$ cat config.mk
export PLATFORM = asap7
export DESIGN_NAME = wave_gen_multi_flat
export DESIGN_NICKNAME = d
export VERILOG_FILES = /design/src/rtl/wave_gen_multi_if.sv /design/src/rtl/wave_gen_multi.sv /design/src/flat_wrapper.sv
export SDC_FILE = /design/constraint.sdc
export NUM_CORES = 1
export LEC_CHECK = 0
export BUFFER_PORTS_ARGS = -buffer_cell BUFx3_ASAP7_75t_R
export CAP_MARGIN = 15
export CORE_MARGIN = 2
export CORE_UTILIZATION = 55
export CORNER = BC
export CTS_BUF_LIST = BUFx4_ASAP7_75t_R
export DETAILED_ROUTE_END_ITERATION = 12
export PLACE_DENSITY = 0.76
export SKIP_LAST_GASP = 1
export SLEW_MARGIN = 20
export SYNTH_ARGS = -nofsm -noshare
export SYNTH_HDL_FRONTEND = slang
export SYNTH_SLANG_ARGS = --single-unit
$ cat constraint.sdc
# times in ps, capacitances in fF
create_clock -name clk -period 320 [get_ports clk]
set_clock_uncertainty 5 [all_clocks]
set_input_delay 96 -clock clk [delete_from_list [all_inputs] [get_ports clk]]
set_output_delay 96 -clock clk [all_outputs]
set_load 3 [all_outputs]
$ cat src/rtl/wave_gen_multi_if.sv
// Control and output bundle for the multi-channel square-wave generator.
// The controller side takes master; the generator takes slave.
interface wave_gen_multi_if #(
    parameter int N_CH  = 2,
    parameter int WIDTH = 4
);
    logic [N_CH-1:0]       en;
    logic [N_CH-1:0]       load;
    logic [N_CH*WIDTH-1:0] m_in;
    logic [N_CH*WIDTH-1:0] n_in;
    logic [N_CH-1:0]       oneshot;
    logic [N_CH-1:0]       trigger;
    logic [N_CH-1:0]       wave;
    logic [N_CH-1:0]       busy;
    logic [N_CH-1:0]       period_done;

    modport master (
        output en, load, m_in, n_in, oneshot, trigger,
        input  wave, busy, period_done
    );

    modport slave (
        input  en, load, m_in, n_in, oneshot, trigger,
        output wave, busy, period_done
    );
endinterface

$ cat src/rtl/wave_gen_multi.sv
// Multi-channel on/off waveform generator: high M ticks, low N ticks per period,
// with shadowed configuration, one-shot triggering and graceful stop.
module wave_gen_multi #(
    parameter int N_CH     = 2,
    parameter int WIDTH    = 4,
    parameter int TICK_DIV = 5
) (
    input  logic             clk,
    input  logic             reset,
    wave_gen_multi_if.slave  bus
);
    localparam int PW = (TICK_DIV > 1) ? $clog2(TICK_DIV) : 1;

    typedef enum logic [1:0] {IDLE, HIGH, LOW} state_t;

    logic [PW-1:0] presc_reg;
    logic          tick;

    assign tick = (presc_reg == PW'(TICK_DIV - 1));

    always_ff @(posedge clk or posedge reset) begin
        if (reset) begin
            presc_reg <= '0;
        end else if (tick) begin
            presc_reg <= '0;
        end else begin
            presc_reg <= presc_reg + PW'(1);
        end
    end

    generate
        for (genvar gi = 0; gi < N_CH; gi++) begin : g_ch
            logic [WIDTH-1:0] sh_m_reg, sh_n_reg, act_m_reg, act_n_reg, cnt_reg;
            logic             sh_os_reg, act_os_reg, pend_reg;
            logic             wave_reg, busy_reg, done_reg;
            state_t           state_reg, start_state;
            logic             last_high, last_low, period_end, do_start;

            // A period starting now always runs from the shadow as it stood before this edge.
            assign start_state = (sh_m_reg != '0) ? HIGH :
                                 (sh_n_reg != '0) ? LOW  : IDLE;

            assign last_high  = (state_reg == HIGH) && (cnt_reg == act_m_reg - WIDTH'(1));
            assign last_low   = (state_reg == LOW)  && (cnt_reg == act_n_reg - WIDTH'(1));
            assign period_end = tick && ((last_high && (act_n_reg == '0)) || last_low);
            assign do_start   = (tick && (state_reg == IDLE) &&
                                 ((!sh_os_reg && bus.en[gi]) || pend_reg)) ||
                                (period_end && !act_os_reg && bus.en[gi]);

            always_ff @(posedge clk or posedge reset) begin
                if (reset) begin
                    sh_m_reg   <= '0;
                    sh_n_reg   <= '0;
                    sh_os_reg  <= 1'b0;
                    act_m_reg  <= '0;
                    act_n_reg  <= '0;
                    act_os_reg <= 1'b0;
                    cnt_reg    <= '0;
                    pend_reg   <= 1'b0;
                    state_reg  <= IDLE;
                    wave_reg   <= 1'b0;
                    busy_reg   <= 1'b0;
                    done_reg   <= 1'b0;
                end else begin
                    done_reg <= period_end;

                    if (bus.load[gi]) begin
                        sh_m_reg  <= bus.m_in[gi*WIDTH +: WIDTH];
                        sh_n_reg  <= bus.n_in[gi*WIDTH +: WIDTH];
                        sh_os_reg <= bus.oneshot[gi];
                    end

                    // Trigger is judged against the pre-edge shadow mode.
                    if (bus.trigger[gi] && (state_reg == IDLE) && sh_os_reg) begin
                        pend_reg <= 1'b1;
                    end

                    if (do_start) begin
                        act_m_reg  <= sh_m_reg;
                        act_n_reg  <= sh_n_reg;
                        act_os_reg <= sh_os_reg;
                        cnt_reg    <= '0;
                        pend_reg   <= 1'b0;
                        state_reg  <= start_state;
                        wave_reg   <= (start_state == HIGH);
                        busy_reg   <= (start_state != IDLE);
                    end else if (period_end) begin
                        state_reg <= IDLE;
                        wave_reg  <= 1'b0;
                        busy_reg  <= 1'b0;
                    end else if (tick) begin
                        case (state_reg)
                            HIGH: begin
                                if (last_high) begin
                                    state_reg <= LOW;
                                    cnt_reg   <= '0;
                                    wave_reg  <= 1'b0;
                                end else begin
                                    cnt_reg <= cnt_reg + WIDTH'(1);
                                end
                            end
                            LOW: begin
                                cnt_reg <= cnt_reg + WIDTH'(1);
                            end
                            default: begin
                                state_reg <= IDLE;
                            end
                        endcase
                    end
                end
            end

            assign bus.wave[gi]        = wave_reg;
            assign bus.busy[gi]        = busy_reg;
            assign bus.period_done[gi] = done_reg;
        end
    endgenerate
endmodule

$ cat src/flat_wrapper.sv
// flat-port wrapper written by rule: the top's interface ports become plain ports
module wave_gen_multi_flat 
#(
    parameter int N_CH     = 2,
    parameter int WIDTH    = 4,
    parameter int TICK_DIV = 5
)
  (clk, reset, bus_en, bus_load, bus_m_in, bus_n_in, bus_oneshot, bus_trigger, bus_wave, bus_busy, bus_period_done);
  wave_gen_multi_if #(.N_CH(N_CH), .WIDTH(WIDTH)) bus_i ();
  input  logic clk;
  input  logic reset;
  input wire logic [$bits(bus_i.en)-1:0] bus_en;
  input wire logic [$bits(bus_i.load)-1:0] bus_load;
  input wire logic [$bits(bus_i.m_in)-1:0] bus_m_in;
  input wire logic [$bits(bus_i.n_in)-1:0] bus_n_in;
  input wire logic [$bits(bus_i.oneshot)-1:0] bus_oneshot;
  input wire logic [$bits(bus_i.trigger)-1:0] bus_trigger;
  output wire logic [$bits(bus_i.wave)-1:0] bus_wave;
  output wire logic [$bits(bus_i.busy)-1:0] bus_busy;
  output wire logic [$bits(bus_i.period_done)-1:0] bus_period_done;
  assign bus_i.en = bus_en;
  assign bus_i.load = bus_load;
  assign bus_i.m_in = bus_m_in;
  assign bus_i.n_in = bus_n_in;
  assign bus_i.oneshot = bus_oneshot;
  assign bus_i.trigger = bus_trigger;
  assign bus_wave = bus_i.wave;
  assign bus_busy = bus_i.busy;
  assign bus_period_done = bus_i.period_done;
  wave_gen_multi #(.N_CH(N_CH), .WIDTH(WIDTH), .TICK_DIV(TICK_DIV)) u_core (.clk(clk), .reset(reset), .bus(bus_i));
endmodule
## Word-level counts from Yosys, hierarchy flattened

Cells that the tools add are included.
W data, S select, Z words.

- Add/sub/neg operators: 7
- Equality and inequality tests: 17
- Muxes and demuxes: 43
- Reduce and logical (&&, ||, !) cells: 62

Operators by type and width:

| operator | number |
|---|---|
| $mux W4 | 8 |
| $mux W2 | 12 |
| $reduce_bool A3 Y1 | 8 |
| $logic_and A1 B1 Y1 | 22 |
| $mux W1 | 18 |
| $reduce_and A3 Y1 | 6 |
| $eq A4 B4 Y1 | 4 |
| $pmux W4 S2 | 2 |
| $reduce_bool A2 Y1 | 8 |
| $reduce_bool A4 Y1 | 4 |
| $sub A4 B1 Y4 const B | 4 |
| $add A4 B1 Y4 const B | 2 |
| $eq A2 B1 Y1 const B | 4 |
| $logic_not A4 Y1 | 2 |
| $ne A4 B1 Y1 const B | 2 |
| $pmux W2 S2 | 2 |
| $logic_or A1 B1 Y1 | 6 |
| $ne A3 B1 Y1 const B | 2 |
| $eq A2 B2 Y1 const B | 2 |
| $logic_not A1 Y1 | 4 |
| $logic_not A2 Y1 | 2 |
| $ne A2 B2 Y1 const B | 2 |
| $add A3 B1 Y3 const B | 1 |
| $eq A3 B3 Y1 const B | 1 |
| $mux W3 | 1 |

- Register bits after elaboration: 59
- Bits of input ports: 26
- Output and inout bits: 6
- Word-level logic and storage cells: 154

## Longest topological paths before layout

Gate-level depths: netlist of run 1.

- Depth in word-level cells: 11
- Gate-level depth with buffers: 9

## Worst setup path before layout of run 1

Ideal clock, no wire load.

- Kind: register to register
- From: reg u_core.g_ch[1].cnt_reg[3]
- To: reg u_core.g_ch[1].cnt_reg[1]
- Setup time: 15.4 ps
- Arrival: 234.4 ps
- Data required time: 299.6 ps
- Setup slack: 65.2 ps
- Stages on the path, launching flop included: 10
- Buffers on the path: 2
- Clock period less this slack: 254.8 ps
- Cell sequence: DFFASRHQNx1 -> BUFx6f -> XNOR2x1 -> AND2x2 -> OA211x2 -> AOI211x1 -> OA211x2 -> BUFx6f -> OR4x1 -> NAND3x1

- Longest elaborated chain between the ends: 10
- Elaborated cells between the ends (all ways): 19
- Classes of those cells: 3 x eq/ne; 5 x mux; 11 x reduce/logical

Ends and longest elaborated chain:

| what | RTL line | text |
|---|---|---|
| from (decl) | wave_gen_multi.sv:33 | `logic [WIDTH-1:0] sh_m_reg, sh_n_reg, act_m_reg, act_n_reg, cnt_reg;` |
| from (signal assigned) | wave_gen_multi.sv:99 | `cnt_reg <= cnt_reg + WIDTH'(1);` |
| from (signal assigned) | wave_gen_multi.sv:103 | `cnt_reg <= cnt_reg + WIDTH'(1);` |
| $eq A4 B4 Y1 | wave_gen_multi.sv:43 | `assign last_high = (state_reg == HIGH) && (cnt_reg == act_m_reg - WIDTH'(1));` |
| $logic_and A1 B1 Y1 | wave_gen_multi.sv:43 |  |
| $logic_and A1 B1 Y1 | wave_gen_multi.sv:45 | `assign period_end = tick && ((last_high && (act_n_reg == '0)) \|\| last_low);` |
| $logic_or A1 B1 Y1 | wave_gen_multi.sv:45 |  |
| $logic_and A1 B1 Y1 | wave_gen_multi.sv:45 |  |
| $logic_and A1 B1 Y1 (2 in series) | wave_gen_multi.sv:48 | `(period_end && !act_os_reg && bus.en[gi]);` |
| $logic_or A1 B1 Y1 | wave_gen_multi.sv:47 | `((!sh_os_reg && bus.en[gi]) \|\| pend_reg)) \|\|` |
| $ne A2 B2 Y1 (no source line) (tied with other cells) | - |  |
| $reduce_and A3 Y1 (no source line) | - |  |

Parallel ways exist; a longest one is shown, timed or not. The select of a mux whose other input is x is not followed.
A chain may end at the register's enable or synchronous reset.

## Final worst setup path of run 1

- From: reg u_core.g_ch[0].cnt_reg[3]
- To: reg u_core.g_ch[0].cnt_reg[2]

- Longest elaborated chain between the ends: 10
- Elaborated cells between the ends (all ways): 19
- Classes of those cells: 3 x eq/ne; 5 x mux; 11 x reduce/logical

Ends and longest elaborated chain:

| what | RTL line |
|---|---|
| from (decl) | wave_gen_multi.sv:33 |
| from (signal assigned) | wave_gen_multi.sv:99 |
| from (signal assigned) | wave_gen_multi.sv:103 |
| $eq A4 B4 Y1 | wave_gen_multi.sv:43 |
| $logic_and A1 B1 Y1 | wave_gen_multi.sv:43 |
| $logic_and A1 B1 Y1 | wave_gen_multi.sv:45 |
| $logic_or A1 B1 Y1 | wave_gen_multi.sv:45 |
| $logic_and A1 B1 Y1 | wave_gen_multi.sv:45 |
| $logic_and A1 B1 Y1 (2 in series) | wave_gen_multi.sv:48 |
| $logic_or A1 B1 Y1 | wave_gen_multi.sv:47 |
| $ne A2 B2 Y1 (no source line) (tied with other cells) | - |
| $reduce_and A3 Y1 (no source line) | - |

Parallel ways exist; a longest one is shown, timed or not. The select of a mux whose other input is x is not followed.

==> results of run 1 <==
power groups by stage:
stage,sequential (uW),clock (uW),combinational (uW)
finish,353,181,362
global route,357,192,380
CTS,353,183,361
detailed placement,359,0,360
global placement,359,0,356
floorplan,351,0,329
worst paths after layout:
check	end	from	cells after the start	slack (ps)
max reg2reg	u_core.g_ch[0].cnt_reg[2]$_DFFE_PP0P_	u_core.g_ch[0].cnt_reg[3]$_DFFE_PP0P_	7	36
max	u_core.g_ch[0].cnt_reg[2]$_DFFE_PP0P_	u_core.g_ch[0].cnt_reg[3]$_DFFE_PP0P_	7	36
min reg2reg	u_core.g_ch[0].act_os_reg$_DFFE_PP0P_	u_core.g_ch[0].act_os_reg$_DFFE_PP0P_	1	33
min	u_core.g_ch[0].act_os_reg$_DFFE_PP0P_	u_core.g_ch[0].act_os_reg$_DFFE_PP0P_	1	33
min in group asynchronous	u_core.g_ch[1].sh_m_reg[1]$_DFFE_PP0P_	reset	3	77
max in group asynchronous	u_core.g_ch[1].busy_reg$_DFFE_PP0P_	reset	3	196
stage by stage:
| step | hold slack, ps | instances | utilization |
|---|---|---|---|
| 3_3_place_gp | 32.5 | 487 | 0.626 |
| 5_1_grt | 35.2 | 502 | 0.641 |
| 4_1_cts | 33.3 | 502 | 0.641 |
| 6_report | 33.4 | 502 | 0.641 |
| 2_1_floorplan | 31.7 | 408 | - |
| 3_5_place_dp | 33.1 | 487 | 0.626 |
kinds of logic after synthesis:
family,share of synthesized area
and+or+nand+nor,0.202
DFF,0.437
AOI/OAI and AO/OA,0.233
buffers and inverters,0.0761
other,0.000855
xor gates and xnor gates,0.0504
layer usage:
metal	global-route usage	wire [um]
M5	0.0171	18
M3	0.103	374
M4	0.0271	92
M6	0	0
M2	0.136	347
M7	0	0
layout by cell type (no fill, tap or decap), types with 5 or more instances in the layout:
master       Yosys  final
AND2x2          16     16
OAI22x1          5      5
OR3x1           14     14
NOR2x1          11     11
BUFx4            0      9
AOI21x1         19     19
AO21x1          14     14
DFFASRHQNx1     59     59
TIEHIx1          1     59
AND3x1          10     10
XNOR2x2          7      7
INVx1           37     37
OAI21x1          9      9
XOR2x2           8      8
BUFx3            6     35
NAND2x1         28     28
OA211x2          6      6
OA21x2          32     32
AND4x1          14     14
cell type report:
type | instances | area, um^2 | share of cell area
Multi-Input combinational cell | 227 | 24.9 | 0.430
Sequential cell | 59 | 22.4 | 0.386
Timing Repair Buffer | 35 | 3.06 | 0.0529
Tie cell | 59 | 2.58 | 0.0446
Tap cell | 70 | 2.04 | 0.0353
Inverter | 37 | 1.62 | 0.0280
Clock buffer | 9 | 0.919 | 0.0159
Clock inverter | 6 | 0.423 | 0.00731
==> impl_metrics.yaml, run 1 <==
layout:
  drive_gt1_frac: 0.299
  syn_to_final_growth_pct: 13.1
  nFillCells: 508
  fin_nets: 454
  finalInstanceArea_um2: 57.9
  insertedDiodeCount: 0
sta:
  slew_headroom: 0.572
  slew_violations: 0
  setup_tns_ps: 0
  setup_slack_ps: 36.4
  hold_viol: 0
  post-route-min-period_ps: 284
  final.period_utilization: 0.886
  final-setup-viol-count: 0
  worstMarginPinSlew_ps: 137
  rsz0062_at_grt: "no"
  max_freq_mhz: 3530
synth:
  synth_commonest_cells: "59 x DFFASRHQNx1, 37 x INVx1, 32 x OA21x2"
  syn_area_um2: 51.2
  seq_area_frac_synth: 0.437
  synth_flop_cell: "DFFASRHQNx1"
  syn_avg_cell_area_um2: 0.146
  ys_ff_latch: 59
  synth_top_area_cell: "DFFASRHQNx1"
  synth_top_area_frac: 0.437
  synth_area_leaders: "DFFASRHQNx1 44%, OA21x2 6.4%, NAND2x1 4.8%, AOI21x1 4.3%, INVx1 3.2%"
  netlist_instances: 350
  synth_most_common_cell: "DFFASRHQNx1"
  synth.distinct_cells: 37
  async_reset_ff_frac: 1.00
  ys_warn_count: 1
critical_path:
  path_buf_inv: 0
  crit_family: "compound AO/OA/AOI/OAI gates"
  crit_top_cell: "AO32x1"
  path_cells: "XOR2x2 -> AND5x1 -> AO211x2 -> AO32x1 -> AOI21x1 -> NAND2x1 -> AO32x1"
  cp_slowest_stage_delay_ps: 61
  cp.required_ps: 347
  cp-start-kind: "register"
  cp_max_fo: 14
  crit_type: "reg -> reg"
  crit_arrival_ps: 311
  cpMaxStageDelayCell: "DFFASRHQNx1"
  end_kind: "register"
power:
  p_total_uw: 896
  internal_power_uw: 558
  p_sw_uw: 338
  ir_worst_vdd_mv: 5.10
  netSwitchingFraction: 0.378
  p_leak_uw: 0.0319
  combPwrFrac: 0.404
  p_clk_frac: 0.202
  powerDensity_mw_per_mm2: 15500
  seqPwrFrac: 0.394
place:
  port-buffer-count: 31
  placedInstanceArea_um2: 56.5
  pre_cts_slack_ps: 42.8
  dp_hpwl_um: 649
  routabilityCongestion: 0.597
die:
  start_util: 0.566
  dieArea_um2: 186
  die_w_um: 13.6
  ioPinCount: 32
  coreArea_um2: 90.3
  fp-row-count: 35
  die_height_um: 13.6
routing:
  drt.antenna.violating_nets: 0
  vias: 3319
  drtPass1Iterations: 4
  drc: 0
  drt-initial-drc-count: 63
  wl_um: 833
  avgViaCountPerCell: 6.61
  wl_per_cell_um: 1.66
clock_tree:
  htree_levels: 3
  ctsResizeCount: 0
  cts_tree: "built"
  cts.sinks: 59
  clk_pin_slew_ps: 16
  cts_setup_buffers: 0
  ctsLongestPathBuffers: 2
  cts_hold_buf: 0
  clk_latency_ps: 46
  cts_root_buffer: "BUFx4"
  cts_buffers: 9
grt:
  track_usage: 0.0574
  grt_pass1_vias: 2958
  grt_pass1_wl_um: 1390
  grt_max_degree: 60
  overflow: 0
status:
  status: "finished clean"
worst_hold_path:
  hold_class: "reg -> reg"
flow_run:
  max_cap_violations: 0
Power figures use the tool's default switching activity.
==> run 2, diff against run 1 <==
--- a/config.mk
+++ b/config.mk
@@ -5,6 +5,7 @@
 export SDC_FILE = /design/constraint.sdc
 export NUM_CORES = 1
 export LEC_CHECK = 0
+export ABC_AREA = 1
 export BUFFER_PORTS_ARGS = -buffer_cell BUFx3_ASAP7_75t_R
 export CAP_MARGIN = 15
 export CORE_MARGIN = 2
==> run 2 against run 1 <==
  * Setup slack got worse by 3.8 ps
  * Global-route usage decreased by 0.11 points
  * Non-clock buffer count unchanged
  * Die area increased by 3.4%
  * Routed wire length increased by 2.6%
  * Sequential share of layout area decreased by 1.8 points
  * Synthesized area increased by 4.8%
  * Clock-buffer cell count unchanged
  * Maximum frequency decreased by 1.3%
  * Final cell count increased by 8.6%
  * Cell area increased by 4.8%
  * Largest power group unchanged
  * Via count decreased by 0.15%
==> impl_metrics.yaml, run 2 <==
synth:
  ys_ff_latch: 59
  ys_warn_count: 1
  synth.distinct_cells: 30
  synth_commonest_cells: "60 x NOR2x1, 59 x DFFASRHQNx1, 52 x INVx1"
  syn_avg_cell_area_um2: 0.138
  synth_area_leaders: "DFFASRHQNx1 42%, NOR2x1 9.8%, AO21x1 6.9%, OAI21x1 6.7%, NAND2x1 4.9%"
  synth_top_area_cell: "DFFASRHQNx1"
  synth_most_common_cell: "NOR2x1"
  synth_flop_cell: "DFFASRHQNx1"
  syn_area_um2: 53.6
  synth_top_area_frac: 0.417
  netlist_instances: 388
  seq_area_frac_synth: 0.417
  async_reset_ff_frac: 1.00
layout:
  insertedDiodeCount: 0
  drive_gt1_frac: 0.194
  layout_commonest_cell: "NOR2x1"
  nFillCells: 485
  fin_nets: 497
  syn_to_final_growth_pct: 13.1
  final_cell_mix: "60 x NOR2x1, 59 x DFFASRHQNx1, 59 x TIEHIx1"
  instances_no_fill: 545
critical_path:
  end_kind: "register"
  cp.required_ps: 347
  cp-start-kind: "register"
  cp_max_fo: 9
  crit_type: "reg -> reg"
  reg2reg_depth: 13
  rrSetupSlack_ps: 33
  crit_arrival_ps: 314
  reg2reg_to: "u_core.g_ch[1].wave_reg$_DFFE_PP0P_"
  rr_startpoint: "u_core.g_ch[1].state_reg[0]$_DFFE_PP0P_"
power:
  p_leak_uw: 0.0308
  ir_worst_vdd_mv: 6.85
  powerDensity_mw_per_mm2: 17300
  p_total_uw: 1050
place:
  port-buffer-count: 31
  place_inst: 530
  routabilityCongestion: 0.566
  pre_cts_slack_ps: 36.1
  dp_hpwl_um: 670
sta:
  post-route-min-period_ps: 287
  final-setup-viol-count: 0
  slew_headroom: 0.580
  setup_slack_ps: 32.6
  worstMarginPinSlew_ps: 134
  max_freq_mhz: 3480
  setup_tns_ps: 0
  slew_violations: 0
  hold_viol: 0
  whs_ps: 34.1
  rsz0062_at_grt: "no"
  final.period_utilization: 0.898
worst_hold_path:
  holdPathEnd: "u_core.g_ch[0].busy_reg$_DFFE_PP0P_"
  hold_depth: 1
  hold_class: "reg -> reg"
  min_from: "u_core.g_ch[0].busy_reg$_DFFE_PP0P_"
flow_run:
  max_cap_violations: 0
clock_tree:
  cts_buffers: 9
  cts_hold_buf: 0
  cts_root_buffer: "BUFx4"
  clk_latency_ps: 46
  cts.sinks: 59
  ctsResizeCount: 0
  htree_levels: 3
  cts_tree: "built"
  cts_setup_buffers: 0
  clk_pin_slew_ps: 16
  ctsLongestPathBuffers: 2
routing:
  drc: 0
  wl_per_cell_um: 1.57
  drt-initial-drc-count: 100
  wl_um: 855
  vias: 3314
  wl_m2_um: 357
  avgViaCountPerCell: 6.08
  dr_wl_m3_um: 384
  drtPass1Iterations: 3
  drt.antenna.violating_nets: 0
  wl_m4_um: 91
grt:
  grt_pass1_vias: 3081
  track_usage: 0.0563
  grt_pass1_wl_um: 1440
  grt_max_degree: 60
  overflow: 0
die:
  die_w_um: 13.9
  ioPinCount: 32
  die_height_um: 13.9
  coreArea_um2: 92.4
  dieArea_um2: 192
  start_util: 0.580
  fp-row-count: 35
status:
  status: "finished clean"
-- run 2: cell count changes after synthesis, moves of 10 or more --
cell and delta:
INVx1 +15, OR3x1 -14, AND4x1 -10, OA21x2 -29, AO21x1 +28, NOR2x1 +49
OAI21x1 +22
-- run 2: per-stage QoR --
step / instance area [um^2] / utilization
2_1_floorplan: 56.1 / -
3_3_place_gp: 59.3 / 0.642
3_5_place_dp: 59.3 / 0.642
4_1_cts: 60.6 / 0.656
5_1_grt: 60.6 / 0.656
6_report: 60.6 / 0.656
-- run 2: worst max path at each step --
stage / start / to / slack, ps
final: u_core.g_ch[1].state_reg[0]$_DFFE_PP0P_ / u_core.g_ch[1].wave_reg$_DFFE_PP0P_ / 33
after global routing: u_core.g_ch[1].state_reg[0]$_DFFE_PP0P_ / u_core.g_ch[1].wave_reg$_DFFE_PP0P_ / 22
after CTS: u_core.g_ch[1].act_n_reg[0]$_DFFE_PP0P_ / u_core.g_ch[1].wave_reg$_DFFE_PP0P_ / 35
after detailed placement: bus_en[1] / u_core.g_ch[1].wave_reg$_DFFE_PP0P_ / 36
after global placement: bus_en[1] / u_core.g_ch[1].wave_reg$_DFFE_PP0P_ / 40
after floorplan: bus_en[0] / u_core.g_ch[0].cnt_reg[1]$_DFFE_PP0P_ / 61
-- run 2: power breakdown --
| part | switching [uW] | internal, uW |
|---|---|---|
| Sequential | 62.8 | 290 |
| Combinational | 289 | 223 |
| Clock | 109 | 75.3 |
-- run 2: cells by family (layout without fill, tap and decap cells) --
group | count (synthesis) | after routing | synth area share
AND/OR/NAND/NOR | 130 | 130 | 0.237
XOR/XNOR | 24 | 24 | 0.0732
AO/OA/AOI/OAI | 98 | 98 | 0.189
flip-flops | 59 | 59 | 0.417
other | 1 | 59 | 0.000816
buffers and inverters | 76 | 105 | 0.0822
-- run 2: routing by layer --
metal  part of all wire  GRT usage  vias to the layer above
M1                    -          -                     1316
M2                 0.42      0.137                     1839
M3                 0.45     0.0982                      141
M4                 0.11     0.0272                       18
M5                0.025     0.0160                        0
M6                    0          0                        0
M7                    0          0                        -
-- run 2: critical path: stages, from the launching register on --
cell and delay [ps]:
DFFASRHQNx1 52, INVx2 12, NAND2x1 15, NOR2x1 13, OAI21x1 14, NOR2x1 11, NAND2x1 11, NOR2x2 13
AOI21x1 12, OAI21x1 30, NAND2x2 23, BUFx3 27, OR2x2 23, NAND2x1 8
-- run 2: layout make-up --
class	count	area, um^2	area share
Sequential cell	59	22.4	0.369
Multi-Input combinational cell	252	26.8	0.442
Clock inverter	6	0.423	0.00697
Inverter	55	2.45	0.0404
Clock buffer	9	0.919	0.0152
Tie cell	59	2.58	0.0426
Tap cell	70	2.04	0.0337
Timing Repair Buffer	35	3.06	0.0505
